### src/rtl/rf_scoreboard.sv
// Register file with a per-register pending-writer scoreboard for an in-order decode stage.
// Counts outstanding writers per destination, raises busy/stall for consumed operands, optional writeback bypass.
module rf_scoreboard #(
    parameter int DATA_W = 32,
    parameter int ADDR_W = 5,
    parameter int PEND_W = 2,
    parameter int BYPASS = 1
) (
    input  logic              clk,
    input  logic              reset,
    input  logic [ADDR_W-1:0] ra1,
    input  logic [ADDR_W-1:0] ra2,
    input  logic              use1,
    input  logic              use2,
    output logic [DATA_W-1:0] rd1,
    output logic [DATA_W-1:0] rd2,
    output logic              busy1,
    output logic              busy2,
    output logic              stall,
    input  logic              iss_valid,
    input  logic [ADDR_W-1:0] iss_dst,
    output logic              iss_ready,
    input  logic              wb_en,
    input  logic [ADDR_W-1:0] wb_addr,
    input  logic [DATA_W-1:0] wb_data,
    input  logic              flush
);

    localparam int                NREG = 2 ** ADDR_W;
    localparam logic [PEND_W-1:0] PMAX = '1;
    localparam logic [PEND_W-1:0] ONE  = PEND_W'(1);

    logic [DATA_W-1:0] regs    [NREG];
    logic [PEND_W-1:0] cnt     [NREG];
    logic [PEND_W-1:0] cnt_nxt [NREG];

    logic            wb_write;
    logic            iss_acc;
    logic [NREG-1:0] inc_vec;
    logic [NREG-1:0] dec_vec;

    assign wb_write  = wb_en && (wb_addr != '0);
    assign iss_ready = (iss_dst == '0) || (cnt[iss_dst] != PMAX);
    assign iss_acc   = iss_valid && iss_ready && !flush;

    function automatic logic [DATA_W-1:0] read_port(input logic [ADDR_W-1:0] ra);
        if (ra == '0)
            return '0;
        else if (BYPASS != 0 && wb_en && wb_addr == ra)
            return wb_data;
        else
            return regs[ra];
    endfunction

    // A writer retiring this very cycle clears busy only when it is the last one outstanding.
    function automatic logic busy_port(input logic [ADDR_W-1:0] ra);
        if (ra == '0 || cnt[ra] == '0)
            return 1'b0;
        else if (BYPASS != 0 && wb_en && wb_addr == ra && cnt[ra] == ONE)
            return 1'b0;
        else
            return 1'b1;
    endfunction

    assign rd1   = read_port(ra1);
    assign rd2   = read_port(ra2);
    assign busy1 = busy_port(ra1);
    assign busy2 = busy_port(ra2);
    assign stall = (use1 && busy1) || (use2 && busy2);

    // NOTE: every variable in an always_comb gets a default first so no path can infer a latch.
    always_comb begin
        inc_vec = '0;
        dec_vec = '0;
        if (iss_acc && iss_dst != '0)
            inc_vec[iss_dst] = 1'b1;
        if (wb_write)
            dec_vec[wb_addr] = 1'b1;

        for (int r = 0; r < NREG; r++) begin
            cnt_nxt[r] = cnt[r];
            if (flush)
                cnt_nxt[r] = '0;
            else if (inc_vec[r] && !dec_vec[r])
                cnt_nxt[r] = cnt[r] + ONE;
            else if (dec_vec[r] && !inc_vec[r] && cnt[r] != '0)
                cnt_nxt[r] = cnt[r] - ONE;
        end
    end

    // NOTE: the register array is reset on purpose (reads after reset must be 0), so it is
    // built from flops rather than a RAM macro; a plain RAM would be left unreset.
    always_ff @(posedge clk or negedge reset) begin
        if (!reset) begin
            for (int r = 0; r < NREG; r++) begin
                regs[r] <= '0;
                cnt[r]  <= '0;
            end
        end else begin
            // NOTE: sequential state uses non-blocking assignments so all flops sample pre-edge values.
            if (wb_write)
                regs[wb_addr] <= wb_data;
            for (int r = 0; r < NREG; r++)
                cnt[r] <= cnt_nxt[r];
        end
    end

endmodule

### config.mk
export PLATFORM = ihp-sg13g2
export DESIGN_NAME = rf_scoreboard
export DESIGN_NICKNAME = d
export VERILOG_FILES = /design/src/rtl/rf_scoreboard.sv
export SDC_FILE = /design/constraint.sdc
export NUM_CORES = 2
export LEC_CHECK = 0
export ABC_AREA = 1
export BUFFER_PORTS_ARGS = -buffer_cell sg13g2_buf_4
export CORE_MARGIN = 20
export CORE_UTILIZATION = 65
export CTS_BUF_LIST = sg13g2_buf_4
export DETAILED_ROUTE_END_ITERATION = 6
export GPL_ROUTABILITY_DRIVEN = 1
export PLACE_DENSITY = 0.87
export SLEW_MARGIN = 10
export SYNTH_ARGS = -nofsm -noshare
export SYNTH_HDL_FRONTEND = slang
export SYNTH_SLANG_ARGS = --single-unit
### constraint.sdc
create_clock -name clk -period 5.6 [get_ports clk]
set_input_delay 1.12 -clock clk [delete_from_list [all_inputs] [get_ports clk]]
set_output_delay 1.12 -clock clk [all_outputs]
set_load 0.1 [all_outputs]
### ihp-sg13g2_excerpts/config.mk
# From ihp-sg13g2/config.mk (excerpt)
# A value set with ?= is a default, which the design's own settings replace.
export DONT_USE_CELLS += \
sg13g2_lgcp_1 \
sg13g2_sighold \
sg13g2_slgcp_1 \
sg13g2_dfrbp_2
export CORE_MARGIN ?= 17.5
export PLACE_DENSITY ?= 0.65
export MIN_ROUTING_LAYER    ?= Metal2
export MAX_ROUTING_LAYER    ?= Metal5
### ihp-sg13g2_excerpts/tech.lef
# From ihp-sg13g2/lef/sg13g2_tech.lef (excerpt)
LAYER Metal1
  TYPE ROUTING ;
  DIRECTION HORIZONTAL ;
  PITCH 0.42 ;
  WIDTH 0.16 ;
END Metal1
LAYER Metal2
  TYPE ROUTING ;
  DIRECTION VERTICAL ;
  PITCH 0.48 ;
  WIDTH 0.20 ;
END Metal2
LAYER Metal3
  TYPE ROUTING ;
  DIRECTION HORIZONTAL ;
  PITCH 0.42 ;
  WIDTH 0.20 ;
END Metal3
LAYER Metal4
  TYPE ROUTING ;
  DIRECTION VERTICAL ;
  PITCH 0.48 ;
  WIDTH 0.20 ;
END Metal4
LAYER Metal5
  TYPE ROUTING ;
  DIRECTION HORIZONTAL ;
  PITCH 0.42 ;
  WIDTH 0.20 ;
END Metal5
# From ihp-sg13g2/lef/sg13g2_stdcell.lef (excerpt)
SITE CoreSite
  CLASS CORE ;
  SIZE 0.48 BY 3.78 ;
END CoreSite
### ihp-sg13g2_excerpts/setRC.tcl
# From ihp-sg13g2/setRC.tcl (excerpt)
# Resistance in kohm and capacitance in pF, per um of wire. Final timing uses extracted values instead.
set_layer_rc -layer Metal2 -resistance 2.53519E-03 -capacitance 1.69121E-04
set_layer_rc -layer Metal3 -resistance 1.54329E-03 -capacitance 1.82832E-04
set_layer_rc -layer Metal4 -resistance 6.31424E-04 -capacitance 1.66454E-04
set_layer_rc -layer Metal5 -resistance 6.84051E-04 -capacitance 8.57431E-05
set_wire_rc -signal -resistance 2.07259E-03 -capacitance 1.73072E-04
set_wire_rc -clock -resistance 2.48603E-03 -capacitance 1.44812E-04
### ihp-sg13g2_excerpts/cells.lib
/* An excerpt, not the whole library; the values are those that the flow read. It holds, for a
   selection of cell families, the type with the most instances after synthesis. It also covers part
   of the worst setup path after layout. Delay tables are given for some arcs of that path, cut to
   the rows and columns near its slews and loads. Where several tables fit an arc's edges, the
   slowest sets its delay; tables that set no delay on this path are left out. Further tables are
   examples, with their first few index points only. Everything else is left out. */
/* ihp-sg13g2/lib/sg13g2_stdcell_typ_1p20V_25C.lib */
library (sg13g2_stdcell_typ_1p20V_25C) {
  delay_model : table_lookup;
  capacitive_load_unit (1,pf);
  leakage_power_unit : "1pW";
  time_unit : "1ns";
  voltage_unit : "1V";
  nom_temperature : 25;
  nom_voltage : 1.2;
  operating_conditions (sg13g2_stdcell_typ_1p20V_25C) {
    process : 1;
    temperature : 25;
    voltage : 1.2;
  }
  lu_table_template (TIMING_DELAY_7x7ds1) {
    variable_1 : input_net_transition;
    variable_2 : total_output_net_capacitance;
  }
  power_lut_template (passive_POWER_7x1ds1) {
    variable_1 : input_transition_time;
  }
  cell (sg13g2_a21o_1) {
    area : 12.7008;
    pin (X) {
      direction : "output";
      function : "((A1*A2)+B1)";
      timing () {
        related_pin : "A1";
        timing_sense : positive_unate;
        timing_type : combinational;
        when : "!B1";
        cell_rise (TIMING_DELAY_7x7ds1) {
          index_1 ("0.0186, 0.0966");
          index_2 ("0.001, 0.0234, 0.039");
          values ( \
            "0.0807687, 0.15146, 0.195473", \
            "0.116643, 0.187459, 0.231451" \
          );
        }
      }
    }
    pin (A1) {
      direction : "input";
      capacitance : 0.00271758;
    }
    pin (A2) {
      direction : "input";
      capacitance : 0.00280734;
    }
    pin (B1) {
      direction : "input";
      capacitance : 0.00263163;
    }
  }
  cell (sg13g2_a21oi_1) {
    area : 9.072;
    cell_leakage_power : 114.477;
    pin (Y) {
      direction : "output";
      function : "!((A1*A2)+B1)";
      timing () {
        related_pin : "A1";
        timing_sense : negative_unate;
        timing_type : combinational;
        cell_rise (TIMING_DELAY_7x7ds1) {
          index_1 ("0.174, 0.3294");
          index_2 ("0.001, 0.0234");
          values ( \
            "0.0867366, 0.238452", \
            "0.104241, 0.286579" \
          );
        }
      }
    }
    pin (A1) {
      direction : "input";
      capacitance : 0.00301392;
    }
    pin (A2) {
      direction : "input";
      capacitance : 0.00304949;
    }
    pin (B1) {
      direction : "input";
      capacitance : 0.00287829;
    }
  }
  cell (sg13g2_buf_1) {
    area : 7.2576;
    pin (X) {
      direction : "output";
      function : "A";
      timing () {
        related_pin : "A";
        timing_sense : positive_unate;
        timing_type : combinational;
        cell_rise (TIMING_DELAY_7x7ds1) {
          index_1 ("0.0966, 0.174, 0.3294");
          index_2 ("0.0234, 0.039, 0.0648");
          values ( \
            "0.149228, 0.192875, 0.26469", \
            "0.170779, 0.214343, 0.286279", \
            "0.202704, 0.246186, 0.317797" \
          );
        }
      }
    }
    pin (A) {
      direction : "input";
      capacitance : 0.00226339;
    }
  }
  cell (sg13g2_buf_2) {
    area : 9.072;
    pin (X) {
      direction : "output";
      function : "A";
      timing () {
        related_pin : "A";
        timing_sense : positive_unate;
        timing_type : combinational;
        cell_rise (TIMING_DELAY_7x7ds1) {
          index_1 ("0.0186, 0.0966, 0.174, 0.3294");
          index_2 ("0.001, 0.0468, 0.078, 0.1296");
          values ( \
            "0.0560683, 0.126202, 0.169967, 0.241918", \
            "0.0935084, 0.164723, 0.20844, 0.280341", \
            "0.117733, 0.190429, 0.234213, 0.306203", \
            "0.152792, 0.229717, 0.272788, 0.344359" \
          );
        }
      }
    }
    pin (A) {
      direction : "input";
      capacitance : 0.00261926;
    }
  }
  cell (sg13g2_dfrbpq_1) {
    area : 48.9888;
    cell_leakage_power : 510.516;
    pin (Q) {
      direction : "output";
      function : "IQ";
    }
    pin (CLK) {
      direction : "input";
      capacitance : 0.00276968;
      internal_power () {
        rise_power (passive_POWER_7x1ds1) {
          index_1 ("0.0186, 0.0966");
          values ( \
            "0.0110468, 0.0106605" \
          );
        }
      }
    }
    pin (D) {
      direction : "input";
      capacitance : 0.00141962;
    }
    pin (RESET_B) {
      direction : "input";
      capacitance : 0.00508666;
    }
    ff (IQ,IQN) {
      clear : "RESET_B'";
      clocked_on : "CLK";
      next_state : "D";
    }
  }
  cell (sg13g2_nand2_1) {
    area : 7.2576;
    cell_leakage_power : 81.2456;
    pin (Y) {
      direction : "output";
      function : "!(A*B)";
    }
    pin (A) {
      direction : "input";
      capacitance : 0.00288593;
    }
    pin (B) {
      direction : "input";
      capacitance : 0.00297812;
    }
  }
  cell (sg13g2_nand3_1) {
    area : 9.072;
    pin (Y) {
      direction : "output";
      function : "!(A*B*C)";
      timing () {
        related_pin : "A";
        timing_sense : negative_unate;
        timing_type : combinational;
        cell_rise (TIMING_DELAY_7x7ds1) {
          index_1 ("0.0186, 0.0966");
          index_2 ("0.001, 0.0234, 0.039");
          values ( \
            "0.0256186, 0.0893872, 0.132626", \
            "0.0492942, 0.132368, 0.176997" \
          );
        }
      }
    }
    pin (A) {
      direction : "input";
      capacitance : 0.00287977;
    }
    pin (B) {
      direction : "input";
      capacitance : 0.00300949;
    }
    pin (C) {
      direction : "input";
      capacitance : 0.00297917;
    }
  }
  cell (sg13g2_nand4_1) {
    area : 10.8864;
    pin (Y) {
      direction : "output";
      function : "!(A*B*C*D)";
      timing () {
        related_pin : "C";
        timing_sense : negative_unate;
        timing_type : combinational;
        cell_fall (TIMING_DELAY_7x7ds1) {
          index_1 ("0.0186, 0.0966, 0.174");
          index_2 ("0.001, 0.0234");
          values ( \
            "0.0791897, 0.257114", \
            "0.10484, 0.287102", \
            "0.122763, 0.31317" \
          );
        }
      }
    }
    pin (A) {
      direction : "input";
      capacitance : 0.00287103;
    }
    pin (B) {
      direction : "input";
      capacitance : 0.00301034;
    }
    pin (C) {
      direction : "input";
      capacitance : 0.00302907;
    }
    pin (D) {
      direction : "input";
      capacitance : 0.00299934;
    }
  }
  cell (sg13g2_o21ai_1) {
    area : 9.072;
    cell_leakage_power : 126.64;
    pin (Y) {
      direction : "output";
      function : "!((A1+A2)*B1)";
      timing () {
        related_pin : "A1";
        timing_sense : negative_unate;
        timing_type : combinational;
        cell_fall (TIMING_DELAY_7x7ds1) {
          index_1 ("0.0966, 0.174");
          index_2 ("0.001, 0.0234, 0.039");
          values ( \
            "0.0732122, 0.176555, 0.241735", \
            "0.089886, 0.206298, 0.274053" \
          );
        }
      }
    }
    pin (A1) {
      direction : "input";
      capacitance : 0.00337155;
    }
    pin (A2) {
      direction : "input";
      capacitance : 0.0033406;
    }
    pin (B1) {
      direction : "input";
      capacitance : 0.00320963;
    }
  }
}
# Word level (Yosys, flattened, before mapping)
# Index checks and enable logic that the tools add are counted.
# totals
output_inout_bits	68
inputBits	59
register_bits	1088
# classes
muxes	128
bitwise_logic	4
n_reduce_logical	249
magnitude_cmp	9
addsub	64
n_eq_ne	5
# ops
op	n
$bwmux 1024	1
$mux 32	11
$bmux 32 s5	2
$mux 2	102
$demux 32 s5	1
$logic_and 1x1->1	109
$reduce_bool 3->1	32
$logic_not 1->1	65
$add 2x1->2 const B	32
$reduce_bool 2->1	32
$sub 2x1->2 const B	32
$bmux 2 s5	3
$ge 6x6->1 const B	4
$not 5->6	4
$logic_not 5->1	3
$lt 5x6->1 const B	2
$demux 1 s5	2
$eq 5x5->1	2
$ge 5x1->1 const B	2
$reduce_bool 5->1	2
$lt 6x1->1 const B	1
$mux 1	6
$eq 2x1->1 const B	2
$logic_not 2->1	2
other kinds (2)	5

# Logic depth before layout (Yosys ltp)
# logic_depth
depth_word	16
ltp_mapped	21

# Least setup slack after synthesis
# OpenSTA, ideal clock, no wires.
# synth_timing
kind	input port to output port
startpoint	in ra1[2]
endpoint	out rd1[8]
stages	11
arrival_ns	3.067
setup_slack_ns	1.413
path_cell_list	buf_1 -> buf_4 -> nor2_1 -> buf_4 -> buf_4 -> buf_4 -> buf_2 -> a221oi_1 -> a221oi_1 -> a21oi_1 -> a221oi_1
# synth_between
elab_chain_cells	6
word_cells_on_any_way	9
classes_between	1 x eq/ne; 5 x mux; 1 x bitwise; 2 x reduce/logical
# synth_rtl
element	line	source
start, declared	11	input logic [ADDR_W-1:0] ra1,
$not 5->6 (implied by the code)	52	return regs[ra];
$bmux 32 s5	52	
$mux 32 (implied by the code) (2 in a row)	52	
$mux 32	49	else if (BYPASS != 0 && wb_en && wb_addr == ra)
$mux 32 *	47	if (ra == '0)
end, declared	15	output logic [DATA_W-1:0] rd1,
# Every way passes the cells marked *; elsewhere a longest branch is shown, timed or not. The select of a mux whose other input is x is not followed.

# Worst setup path after layout
# layout_timing
startpoint	in ra2[2]
endpoint	out rd2[17]
# layout_between
elab_chain_cells	6
word_cells_on_any_way	9
classes_between	1 x eq/ne; 5 x mux; 1 x bitwise; 2 x reduce/logical
# layout_rtl
element	line	source
start, declared	12	input logic [ADDR_W-1:0] ra2,
$not 5->6 (implied by the code)	52	
$bmux 32 s5	52	
$mux 32 (implied by the code) (2 in a row)	52	
$mux 32	49	
$mux 32 *	47	
end, declared	16	output logic [DATA_W-1:0] rd2,
# Marked as above.

# Use of the excerpt's cells after synthesis
# synth_cells_by_type
cell	n	total_area_um2
o21ai_1	1665	15104.9
nand2_1	1593	11561.4
dfrbpq_1	1056	51732.2
a21oi_1	861	7811.0
nand3_1	470	4263.8
buf_1	410	2975.6
buf_2	401	3637.9
nand4_1	136	1480.6
a21o_1	38	482.6
types not in the excerpt (26)	1387	13178.2
total	8017	112228.1

# Cell delays on the worst setup path of the routed design
# Extracted parasitics: loads include the wires, and delays are computed at the effective capacitance, not at the whole load.
# layout_path_start
kind	input port to output port
port_arrival_ns	1.1200
# layout_arcs
cell	arc	edges	wire_delay_in_ns	input_transition_ns	fanout	load_cap_pF	arc_delay_ns
buf_4	A -> X	rise -> rise	0.0001	0.0001	3	0.0346	0.0878
buf_2	A -> X	rise -> rise	0.0012	0.0489	8	0.0534	0.1495
buf_2	A -> X	rise -> rise	0.0023	0.1152	7	0.0327	0.1485
buf_2	A -> X	rise -> rise	0.0008	0.0775	8	0.0523	0.1620
buf_1	A -> X	rise -> rise	0.0020	0.1130	8	0.0389	0.1965
buf_1	A -> X	rise -> rise	0.0004	0.1640	8	0.0438	0.2245
buf_1	A -> X	rise -> rise	0.0010	0.1838	8	0.0375	0.2116
buf_1	A -> X	rise -> rise	0.0008	0.1585	8	0.0406	0.2142
buf_1	A -> X	rise -> rise	0.0006	0.1708	8	0.0315	0.1925
buf_1	A -> X	rise -> rise	0.0002	0.1347	8	0.0358	0.1943
o21ai_1	A1 -> Y	rise -> fall	0.0004	0.1517	1	0.0079	0.1195
nand3_1	A -> Y	fall -> rise	0.0001	0.0760	1	0.0067	0.0627
a21o_1	A1 -> X	rise -> rise	0.0001	0.0541	1	0.0043	0.1076
nand4_1	C -> Y	rise -> fall	0.0000	0.0442	1	0.0164	0.2104
a21oi_1	A1 -> Y	fall -> rise	0.0004	0.2142	1	0.0049	0.1193
buf_4	A -> X	rise -> rise	0.0000	0.0820	1	0.1060	0.1889
# layout_path_end
arrival_ns	3.7222
t_required_ns	4.4800
setup_slack_ns	0.7578

==> metrics.yaml <==
global_routing:
  grt_pass1_vias: 61300
  antenna_found_initial: 1
  grt_pass1_wl_um: 475000
  overflow: 0
  grt_usage_pct: 19.4
  grt_max_degree: 17
floorplan:
  core_mm2: 0.171
  ios: 127
  dieWidth_um: 456
  rows: 109
  start_util_pct: 65.6
  tapcell.inserted: 0
  die_area_mm2: 0.208
  die_y_um: 456
sta:
  slew_violations: 0
  max_slew_margin_pct: 73.1
  whs_ns: 0.294
  finalCriticalPeriod_ns: 4.84
  finalSetupViolCount: 0
  fmax_ghz: 0.207
  hold_viol: 0
  period_share_pct: 86.5
  clock_skew_ns: 0.0425
  rsz0062_at_grt: "no"
  worstMarginPinSlew_ns: 0.675
  finalSetupTns_ns: 0
  fanout_violations: 1
drt:
  post_drt_via_cell_ratio: 7.74
  wl_metal4_um: 49900
  drc: 0
  drtIter0Drc: 8759
  metal2_length_um: 126000
  wl_per_cell_um: 36.8
  wl_metal3_um: 144000
  drt_pass1_iterations: 7
  dr_total_vias: 68600
  antenna_left: 0
  drt-total-wl_um: 326000
run_status:
  violations: "fanout limit"
  status: "complete, but fails checks"
finish:
  nets: 8808
  final_area_mm2: 0.119
  synthToLayoutAreaGrowth_pct: 6.46
  antenna_cells: 0
  final_common_cell: "o21ai_1"
  drive_above_1_share_pct: 6.42
  layout_common_cells: "1665 x o21ai_1, 1593 x nand2_1, 1223 x buf_1"
worst_hold_path:
  min_from: "regs[81]"
  min_path_type: "flip-flop to flip-flop"
  min_to: "regs[81]"
  holdPathStages: 2
clocking:
  cts_resized: 0
  clkTransAtPathRegs_ns: 0.05
  clock_path_buffers: 4
  cts-root-buf: "buf_4"
  insertion_delay_ns: 0.68
  cts_tree: "done"
  clock-sinks: 1056
  cts-htree-levels: 5
  cts_hold_buffers: 0
  postCtsSetupBuffers: 0
  numCtsBuffers: 226
worst_setup_path:
  cp_slowest_cell: "buf_1"
  startpoint_type: "input pin"
  r2r-end: "cnt[7]"
  cp_top_family: "buffers and inverters"
  path_cells: "buf_4, buf_2, buf_2, buf_2, buf_1, buf_1, buf_1, buf_1, buf_1, buf_1, o21ai_1, nand3_1, a21o_1, nand4_1, a21oi_1, buf_4"
  ff2ff_path_depth: 17
  r2r_start: "cnt[4]"
  critPathKind: "input pin to primary output"
  crit_buf_inv: 11
  cpPeakStageDelay_ns: 0.22
  cpMostUsedCell: "buf_1"
  critPathArrivalTime_ns: 3.72
  cp.required_ns: 4.48
  critical_path.max_fanout: 8
  cp-end-kind: "primary output"
  reg2reg_slack_ns: 3.43
synth:
  syn_area_per_cell_um2: 14.0
  netlist_area_mm2: 0.112
  synth.distinct_cells: 35
  synth-simple-area-share_pct: 19.6
  synthMuxAreaShare_pct: 0.0323
  synth_seq_cells: 1056
  synth_compound_area_share_pct: 24.7
  synth_cells: 8017
  syn-num-nets: 8076
  ys_seq_area_share_pct: 46.1
  synth_comb_area_leader: "compound AO/OA/AOI/OAI gates"
  synth_xor_area_share_pct: 0.440
  yosys_warnings: 1
placement:
  gp_congestion: 0.598
  io_buffers: 126
  dpl.hpwl_um: 250000
  place_area_mm2: 0.115
power_and_ir_drop:
  power_density_mw_per_mm2: 159
  power.leakage_nw: 3890
  vdd_drop_max_mv: 6.40
run:
  maxCapViolCount: 0
synthesized netlist by cell type (all sizes together):
| master | n | area [um2] |
|---|---|---|
| a21o | 38 | 483 |
| a21oi | 872 | 7970 |
| a221oi | 148 | 2150 |
| a22oi | 186 | 2020 |
| and2 | 1 | 9.07 |
| and3 | 5 | 63.5 |
| buf | 872 | 7890 |
| dfrbpq | 1056 | 51700 |
| inv | 426 | 2370 |
| mux2 | 2 | 36.3 |
| nand2 | 1650 | 12200 |
| nand2b | 41 | 372 |
| nand3 | 470 | 4260 |
| nand3b | 2 | 25.4 |
| nand4 | 136 | 1480 |
| nor2 | 278 | 2170 |
| nor2b | 33 | 299 |
| nor3 | 77 | 822 |
| nor4 | 14 | 152 |
| o21ai | 1665 | 15100 |
| or2 | 4 | 36.3 |
| or3 | 3 | 38.1 |
| or4 | 4 | 58.1 |
| xor2 | 34 | 494 |
sequential cells by signal, indices dropped and copies added, names as in the netlist:
| signal | flops |
|---|---|
| cnt | 64 |
| regs | 992 |
cell families after synthesis:
group / Yosys count
flops: 1056
simple gates: 2718
mux: 2
compound gates: 2909
xor+xnor: 34
buf+inv: 1298
layer usage:
| metal | part of all wire (%) | GRT usage [%] | vias to the layer above |
|---|---|---|---|
| Metal5 | 2.0 | 0.702 | - |
| Metal4 | 15 | 3.58 | 493 |
| Metal3 | 44 | 31.3 | 6600 |
| Metal2 | 39 | 43.6 | 31700 |
| Metal1 | - | - | 29900 |
report_power, final:
part	internal (W)	switching [W]	total, W
clock network	0.00166	0.00200	0.00366
logic	0.000896	0.00184	0.00274
registers	0.0119	0.000732	0.0126
total	0.0145	0.00457	0.0190
how the worst max path moves through the flow:
stage / to / cells after the start / from
floorplan: rd1[8] / 11 / ra1[2]
global placement: rd2[21] / 14 / ra2[0]
detailed placement: rd2[21] / 14 / ra2[0]
CTS: rd2[17] / 16 / ra2[2]
global route: rd2[21] / 14 / ra2[0]
finish: rd2[17] / 16 / ra2[2]
through the flow:
| stage | cells | power (W) | worst slack (ns) | util [%] |
|---|---|---|---|---|
| 2_1_floorplan | 8017 | 0.0143 | 1.41 | - |
| 5_1_grt | 8869 | 0.0195 | 0.641 | 69.8 |
| 4_1_cts | 8869 | 0.0188 | 0.858 | 69.8 |
| 3_3_place_gp | 8521 | 0.0152 | 0.927 | 67.4 |
| 6_report | 8869 | 0.0190 | 0.758 | 69.8 |
| 3_5_place_dp | 8521 | 0.0153 | 0.861 | 67.4 |
worst min-delay path: cells and delay by family (launching register included):
kind	cells	cell delay (ns)
DFF	1	0.18
and+or+nand+nor	1	0.04
AOI/OAI and AO/OA	1	0.04
cell type report:
type / instances / area (um2)
multi-input combinational: 5663 / 50200
timing repair buffer: 1376 / 11000
clock inverter: 107 / 670
fill: 7987 / 51600
sequential: 1056 / 51700
inverter: 426 / 2370
clock buffer: 241 / 3500
No activity file was read; power rests on OpenSTA's default activity.
